[src/rtl/decap_packet_stream_if.sv]
// Aurora RX frame stream and DFX word valid/ready handshake for decap_packet_stream.
interface decap_packet_stream_if #(
    parameter int AURORA_DATA_WIDTH = 64,
    parameter int HDR_WIDTH         = 9,
    parameter int DFX_W             = 1034
);
    logic [AURORA_DATA_WIDTH-1:0] rx_data;
    logic                         rx_valid;
    logic [HDR_WIDTH-1:0]         header_pkt_recv;
    logic [DFX_W-1:0]             data_dfx_recv;
    logic                         valid_dfx_data;
    logic                         dfx_ready;

    modport master (
        output rx_data, rx_valid, dfx_ready,
        input  header_pkt_recv, data_dfx_recv, valid_dfx_data
    );

    modport slave (
        input  rx_data, rx_valid, dfx_ready,
        output header_pkt_recv, data_dfx_recv, valid_dfx_data
    );
endinterface

[src/rtl/decap_packet_stream.sv]
// Aurora RX decapsulator: reassembles one DFX word from NUM_FRAMES headered frames.
// Optional macro DECAP_ERR_CNT_EN adds a saturating error counter (err_cnt_clr/err_cnt).
module decap_packet_stream #(
    parameter int DATA_WIDTH        = 1024,
    parameter int ADDR_WIDTH        = 10,
    parameter int AURORA_DATA_WIDTH = 64,
    parameter int HDR_WIDTH         = 9,
    parameter int TIMEOUT_CYCLES    = 255
) (
    input  logic                  clk,
    input  logic                  rst_n,
    decap_packet_stream_if.slave  bus,
    output logic                  decap_done,
    output logic                  err_seq,
    output logic                  err_len,
    output logic                  err_sync,
    output logic                  err_timeout,
    output logic                  err_overflow
`ifdef DECAP_ERR_CNT_EN
    ,
    input  logic                  err_cnt_clr,
    output logic [15:0]           err_cnt
`endif
);
    localparam int DFX_W      = DATA_WIDTH + ADDR_WIDTH;
    localparam int PLD_W      = AURORA_DATA_WIDTH - HDR_WIDTH;
    localparam int NUM_FRAMES = (DFX_W + PLD_W - 1) / PLD_W;
    localparam int LAST_W     = DFX_W - (NUM_FRAMES - 1) * PLD_W;
    localparam int IDX_W      = HDR_WIDTH - 2;
    localparam int TMO_W      = $clog2(TIMEOUT_CYCLES + 1);
    localparam logic [IDX_W-1:0] LAST_IDX = IDX_W'(NUM_FRAMES - 1);

    typedef enum logic {IDLE, ASSEMBLE} state_t;

    state_t               state_q, state_d;
    logic [IDX_W-1:0]     cnt_q, cnt_d;
    logic [TMO_W-1:0]     tmo_q, tmo_d;
    logic [DFX_W-1:0]     asm_q, asm_d;
    logic [HDR_WIDTH-1:0] hdr_q, hdr_d;
    logic [DFX_W-1:0]     hold_data_q;
    logic [HDR_WIDTH-1:0] hold_hdr_q;
    logic                 hold_valid_q;

    logic                 wr_en, complete, load;
    logic [IDX_W-1:0]     wr_slot;
    logic                 seq_d, len_d, sync_d, tmo_err_d;

    logic [HDR_WIDTH-1:0] hdr_in;
    logic [PLD_W-1:0]     pld;
    logic                 sof, eof;
    logic [IDX_W-1:0]     idx;

    assign hdr_in = bus.rx_data[HDR_WIDTH-1:0];
    assign pld    = bus.rx_data[AURORA_DATA_WIDTH-1:HDR_WIDTH];
    assign sof    = hdr_in[8];
    assign eof    = hdr_in[7];
    assign idx    = hdr_in[IDX_W-1:0];

    always_comb begin
        state_d   = state_q;
        cnt_d     = cnt_q;
        tmo_d     = tmo_q;
        hdr_d     = hdr_q;
        wr_en     = 1'b0;
        wr_slot   = '0;
        complete  = 1'b0;
        seq_d     = 1'b0;
        len_d     = 1'b0;
        sync_d    = 1'b0;
        tmo_err_d = 1'b0;
        unique case (state_q)
            IDLE: begin
                tmo_d = '0;
                cnt_d = '0;
                if (bus.rx_valid) begin
                    if (sof && idx == '0) begin
                        hdr_d = hdr_in;
                        if (NUM_FRAMES == 1) begin
                            if (eof) begin
                                wr_en    = 1'b1;
                                complete = 1'b1;
                            end else begin
                                len_d = 1'b1;
                            end
                        end else begin
                            wr_en   = 1'b1;
                            cnt_d   = IDX_W'(1);
                            state_d = ASSEMBLE;
                        end
                    end else begin
                        sync_d = 1'b1;
                    end
                end
            end
            ASSEMBLE: begin
                if (bus.rx_valid) begin
                    tmo_d = '0;
                    if (sof && idx == '0) begin
                        // A fresh SOF aborts the current packet but is kept as the new start.
                        seq_d = 1'b1;
                        hdr_d = hdr_in;
                        wr_en = 1'b1;
                        cnt_d = IDX_W'(1);
                    end else if (sof || idx != cnt_q) begin
                        seq_d   = 1'b1;
                        cnt_d   = '0;
                        state_d = IDLE;
                    end else if (eof != (cnt_q == LAST_IDX)) begin
                        len_d   = 1'b1;
                        cnt_d   = '0;
                        state_d = IDLE;
                    end else begin
                        wr_en   = 1'b1;
                        wr_slot = cnt_q;
                        if (cnt_q == LAST_IDX) begin
                            complete = 1'b1;
                            cnt_d    = '0;
                            state_d  = IDLE;
                        end else begin
                            cnt_d = cnt_q + 1'b1;
                        end
                    end
                end else if (tmo_q == TMO_W'(TIMEOUT_CYCLES - 1)) begin
                    tmo_err_d = 1'b1;
                    tmo_d     = '0;
                    cnt_d     = '0;
                    state_d   = IDLE;
                end else begin
                    tmo_d = tmo_q + 1'b1;
                end
            end
        endcase
    end

    // asm_d already holds the current frame's slice, so the holding register loads it directly.
    always_comb begin
        asm_d = asm_q;
        for (int unsigned k = 0; k < NUM_FRAMES - 1; k++) begin
            if (wr_en && wr_slot == IDX_W'(k))
                asm_d[k*PLD_W +: PLD_W] = pld;
        end
        if (wr_en && wr_slot == LAST_IDX)
            asm_d[(NUM_FRAMES-1)*PLD_W +: LAST_W] = pld[LAST_W-1:0];
    end

    assign load = complete && (!hold_valid_q || bus.dfx_ready);

    always_ff @(posedge clk or negedge rst_n) begin
        if (!rst_n) begin
            state_q      <= IDLE;
            cnt_q        <= '0;
            tmo_q        <= '0;
            asm_q        <= '0;
            hdr_q        <= '0;
            hold_data_q  <= '0;
            hold_hdr_q   <= '0;
            hold_valid_q <= 1'b0;
            decap_done   <= 1'b0;
            err_seq      <= 1'b0;
            err_len      <= 1'b0;
            err_sync     <= 1'b0;
            err_timeout  <= 1'b0;
            err_overflow <= 1'b0;
        end else begin
            state_q      <= state_d;
            cnt_q        <= cnt_d;
            tmo_q        <= tmo_d;
            asm_q        <= asm_d;
            hdr_q        <= hdr_d;
            if (load) begin
                hold_data_q <= asm_d;
                hold_hdr_q  <= hdr_d;
            end
            hold_valid_q <= load || (hold_valid_q && !bus.dfx_ready);
            decap_done   <= load;
            err_seq      <= seq_d;
            err_len      <= len_d;
            err_sync     <= sync_d;
            err_timeout  <= tmo_err_d;
            err_overflow <= complete && !load;
        end
    end

    assign bus.data_dfx_recv   = hold_data_q;
    assign bus.header_pkt_recv = hold_hdr_q;
    assign bus.valid_dfx_data  = hold_valid_q;

`ifdef DECAP_ERR_CNT_EN
    logic any_err;
    assign any_err = seq_d || len_d || sync_d || tmo_err_d || (complete && !load);

    always_ff @(posedge clk or negedge rst_n) begin
        if (!rst_n)
            err_cnt <= '0;
        else if (err_cnt_clr)
            err_cnt <= '0;
        else if (any_err && err_cnt != '1)
            err_cnt <= err_cnt + 16'd1;
    end
`endif
endmodule

[src/flat_wrapper.sv]
// flat-port wrapper written by rule: the top's interface ports become plain ports
module decap_packet_stream_flat 
#(
    parameter int DATA_WIDTH        = 1024,
    parameter int ADDR_WIDTH        = 10,
    parameter int AURORA_DATA_WIDTH = 64,
    parameter int HDR_WIDTH         = 9,
    parameter int TIMEOUT_CYCLES    = 255
)
  (clk, rst_n, decap_done, err_seq, err_len, err_sync, err_timeout, err_overflow, bus_rx_data, bus_rx_valid, bus_dfx_ready, bus_header_pkt_recv, bus_data_dfx_recv, bus_valid_dfx_data);
  decap_packet_stream_if #(.AURORA_DATA_WIDTH(AURORA_DATA_WIDTH), .HDR_WIDTH(HDR_WIDTH), .DFX_W((1034))) bus_i ();
  input  logic clk;
  input  logic rst_n;
  output logic decap_done;
  output logic err_seq;
  output logic err_len;
  output logic err_sync;
  output logic err_timeout;
  output logic err_overflow;
  input wire logic [$bits(bus_i.rx_data)-1:0] bus_rx_data;
  input wire logic [$bits(bus_i.rx_valid)-1:0] bus_rx_valid;
  input wire logic [$bits(bus_i.dfx_ready)-1:0] bus_dfx_ready;
  output wire logic [$bits(bus_i.header_pkt_recv)-1:0] bus_header_pkt_recv;
  output wire logic [$bits(bus_i.data_dfx_recv)-1:0] bus_data_dfx_recv;
  output wire logic [$bits(bus_i.valid_dfx_data)-1:0] bus_valid_dfx_data;
  assign bus_i.rx_data = bus_rx_data;
  assign bus_i.rx_valid = bus_rx_valid;
  assign bus_i.dfx_ready = bus_dfx_ready;
  assign bus_header_pkt_recv = bus_i.header_pkt_recv;
  assign bus_data_dfx_recv = bus_i.data_dfx_recv;
  assign bus_valid_dfx_data = bus_i.valid_dfx_data;
  decap_packet_stream #(.DATA_WIDTH(DATA_WIDTH), .ADDR_WIDTH(ADDR_WIDTH), .AURORA_DATA_WIDTH(AURORA_DATA_WIDTH), .HDR_WIDTH(HDR_WIDTH), .TIMEOUT_CYCLES(TIMEOUT_CYCLES)) u_core (.clk(clk), .rst_n(rst_n), .bus(bus_i), .decap_done(decap_done), .err_seq(err_seq), .err_len(err_len), .err_sync(err_sync), .err_timeout(err_timeout), .err_overflow(err_overflow));
endmodule
[config.mk]
export PLATFORM = asap7
export DESIGN_NAME = decap_packet_stream_flat
export DESIGN_NICKNAME = d
export VERILOG_FILES = /design/src/rtl/decap_packet_stream_if.sv /design/src/rtl/decap_packet_stream.sv /design/src/flat_wrapper.sv
export SDC_FILE = /design/constraint.sdc
export NUM_CORES = 2
export LEC_CHECK = 0
export BUFFER_PORTS_ARGS = -buffer_cell BUFx3_ASAP7_75t_R
export CAP_MARGIN = 20
export CORE_MARGIN = 1.5
export CORE_UTILIZATION = 59
export CORNER = BC
export DETAILED_ROUTE_END_ITERATION = 7
export PLACE_DENSITY = 0.84
export SETUP_SLACK_MARGIN = 2.0
export SYNTH_ARGS = -nofsm -noshare
export SYNTH_HDL_FRONTEND = slang
export SYNTH_SLANG_ARGS = --single-unit
[constraint.sdc]
# times in ps, capacitances in fF
create_clock -name clk -period 320 [get_ports clk]
set_clock_uncertainty 15 [all_clocks]
set_input_delay 32 -clock clk [delete_from_list [all_inputs] [get_ports clk]]
set_output_delay 32 -clock clk [all_outputs]
set_load 2 [all_outputs]
==> qor.yml <==
grt_busiest_layer: "M2"
clockBufferDepth: 3
yosys-top-cells-area: "DFFASRHQNx1 (58%), OA21x2 (6.0%), AOI21x1 (6.0%)"
finalSetupViolCount: 328
grt-ovfl-total: 0
p_per_area_mw_per_mm2: 10100
drtIter0Drc: 3552
rows: 176
p_int_w: 0.0125
cts-htree-levels: 3
finalHoldViolCount: 0
portBuffers: 1117
avgSynthCellArea_um2: 0.159
outcome: "finished, violations left"
fmaxAchievable_mhz: 2930
drv_cap: 0
ios: 1118
dr.pass1.iters: 6
slew-limit-headroom_pct: 2.17
pwr-share-comb_pct: 5.3
failed_checks: "negative setup slack"
hold_slack_ps: 5.46
vias: 103000
synthArstFlopShare_pct: 100
use_m4_pct: 11.0
post_drt_wl_per_cell_um: 3.57
gp_congestion: 0.634
core-area_mm2: 0.00227
crit_chain: "BUFx3 > AND2x4 > AND4x1 > AO21x2 > AND5x2 > BUFx6f > OR4x2 > BUFx12f > OA21x2"
dp_cells: 11800
cts_tree: "built"
ys.flop_type: "DFFASRHQNx1"
grt_max_degree: 112
start_util_pct: 59.4
place_ws_ps: -31.5
num_antenna_cells: 0
arrival_ps: 395
critPathTopFamily: "simple AND/OR/NAND/NOR gates"
syn_area_mm2: 0.00135
die_h_um: 50.8
use_m2_pct: 41.2
cts.clk_slew.worst_paths_ps: 16
net-switching-power_w: 0.00433
slowest_delay_ps: 55
clk_latency_ps: 91
swShare_pct: 25.8
synthCells: 8463
yosysTopAreaCell: "DFFASRHQNx1"
cpMaxStageDelayCell: "DFFASRHQNx1"
numClockSinks: 2065
vdd_drop_max_mv: 8.74
ys_ff_latch: 2065
cts.root.buffer_cell: "BUFx16f"
wl_um: 44500
hp-class: "in2async"
fin_cells: 12500
drive_above_1_share_pct: 31.0
die_x_um: 50.8
crit_fanout: 24
fp.dieArea_mm2: 0.00258
nets: 12000
syn_to_final_growth_pct: 23.4
vias_per_cell: 8.25
rsz0062_at_grt: "true"
cp-start-kind: "register"
p_clk_share_pct: 49.9
fin_crit_ps: 342
yosys_warnings: 1
hpwlAfterDp_um: 30200
synth_common_cells: "DFFASRHQNx1 (2065), INVx1 (1399), OA21x2 (797)"
cp-end-kind: "register"
tightest_slew_ps: 313
ys_seq_area_share_pct: 58.0
leakagePower_nw: 1150
grtUsagem3_pct: 37.9
synth.distinct_cells: 35
ant_nets: 0
setup_ws_ps: -21.7
yosysTopAreaCellShare_pct: 58.0
slew_violations: 0
numCtsBuffers: 101
grt_first_pass_wirelength_um: 60300
grt.total_usage_pct: 19.3
yosysMostFrequentCell: "DFFASRHQNx1"
crit_type: "reg2reg"
drc: 0
grt_pass1_vias: 87200
power_frac_seq_pct: 44.8
critPathBufInv: 3
post-route-period-util_pct: 107
cp.required_ps: 373
[registers in the layout (all words and copies together) (netlist names)]
signal                      cells
u_core.err_sync                 1
u_core.state_q                  1
u_core.err_seq                  1
u_core.bus.data_dfx_recv     1034
u_core.bus.header_pkt_recv      9
u_core.err_len                  1
u_core.err_timeout              1
u_core.cnt_q                    7
u_core.hdr_q                    9
u_core.bus.valid_dfx_data       1
u_core.tmo_q                    8
u_core.err_overflow             1
u_core.asm_q                  990
u_core.decap_done               1
[through the flow]
step                      utilization, %  instance area (um^2)  total power [W]  TNS, ps
after detailed placement            68.2                  1550          0.00847    -5547
final                               73.3                  1670           0.0168    -1740
after global placement              68.2                  1550          0.00846    -4940
after global routing                73.3                  1670           0.0170    -2379
after floorplan                        -                  1440          0.00807        0
after CTS                           71.8                  1630           0.0167        0
[placed cells by master (no fill, tap or decap), drive strengths merged]
cell       Yosys  final
NOR2          70     70
OR4           20     20
AOI22        510    510
OA31           2      2
XOR2           2      2
AND4         380    380
OA21         797    797
TIEHI          1   2065
OR2            7      7
CKINVDC        0      9
BUF          749   2202
AOI21        690    690
OAI21          5      5
OR3            9      9
INV         1400   1436
AO211          1      1
OA22          42     42
AND3         291    291
AO21         287    287
OA211         61     62
AND5           7      7
NAND2        578    578
XNOR2          9      9
NAND3          4      4
DFFASRHQN   2065   2065
AND2         472    472
OR5            4      4
[logic make-up (layout without fill, tap and decap cells)]
group                  count (synthesis)  count (layout)  synth area share (%)
flip-flops                          2065            2065                  58.0
buffers and inverters               2149            3647                  8.96
AND/OR/NAND/NOR                     1842            1842                  12.5
AO/OA/AOI/OAI                       2395            2396                  20.4
XOR/XNOR                              11              11                 0.137
other                                  1            2065               0.00324
[layer usage]
metal,vias to the layer above,routed length [um]
M5,69,2370
M7,-,84
M3,13500,21300
M4,1683,9890
M1,32400,-
M2,55300,10700
M6,22,93
[worst paths after layout]
check                           startpoint                              to  slack [ps]  cells after the start
hold / removal                       rst_n               u_core.asm_q[220]           5                      6
setup / recovery           u_core.cnt_q[3]               u_core.asm_q[867]         -22                      9
setup reg to reg           u_core.cnt_q[3]               u_core.asm_q[867]         -22                      9
hold reg to reg            u_core.hdr_q[8]                 u_core.hdr_q[8]          21                      1
max in group asynchronous            rst_n  u_core.bus.data_dfx_recv[1032]          63                      8
min in group clk           bus_rx_data[55]               u_core.asm_q[981]          15                      6
[final cells by class]
cell class                 count  area [um^2]
inverter                    1400         61.6
sequential                  2065          783
tap                          441         12.9
multi-input combinational   4249          453
clock inverter                45         6.27
clock buffer                 140         49.9
tie                         2065         90.3
fill                        9187          606
timing repair buffer        2062          209
[worst min-delay path: cells and delay by family]
family	cells	cell delay (ps)
buf+inv	6	98
[power groups by stage]
stage	sequential, W	clock [W]	combinational [W]
after floorplan	0.00772	0	0.000352
after global placement	0.00772	0	0.000741
after detailed placement	0.00772	0	0.000744
after CTS	0.00753	0.00829	0.000842
after global routing	0.00752	0.00856	0.000918
final	0.00753	0.00837	0.000883
[what timing repair did]
item | CTS | global route
endpoints found under the hold margin | 2050 | 0
hold buffers | 325 | 0
setup buffers | 12 | 95
cloned | 1 | 55
pin swaps | 26 | 81
endpoints found under the setup margin | 799 | 1128
gates resized for setup | 10 | 332
No activity file was read; power rests on OpenSTA's default activity.
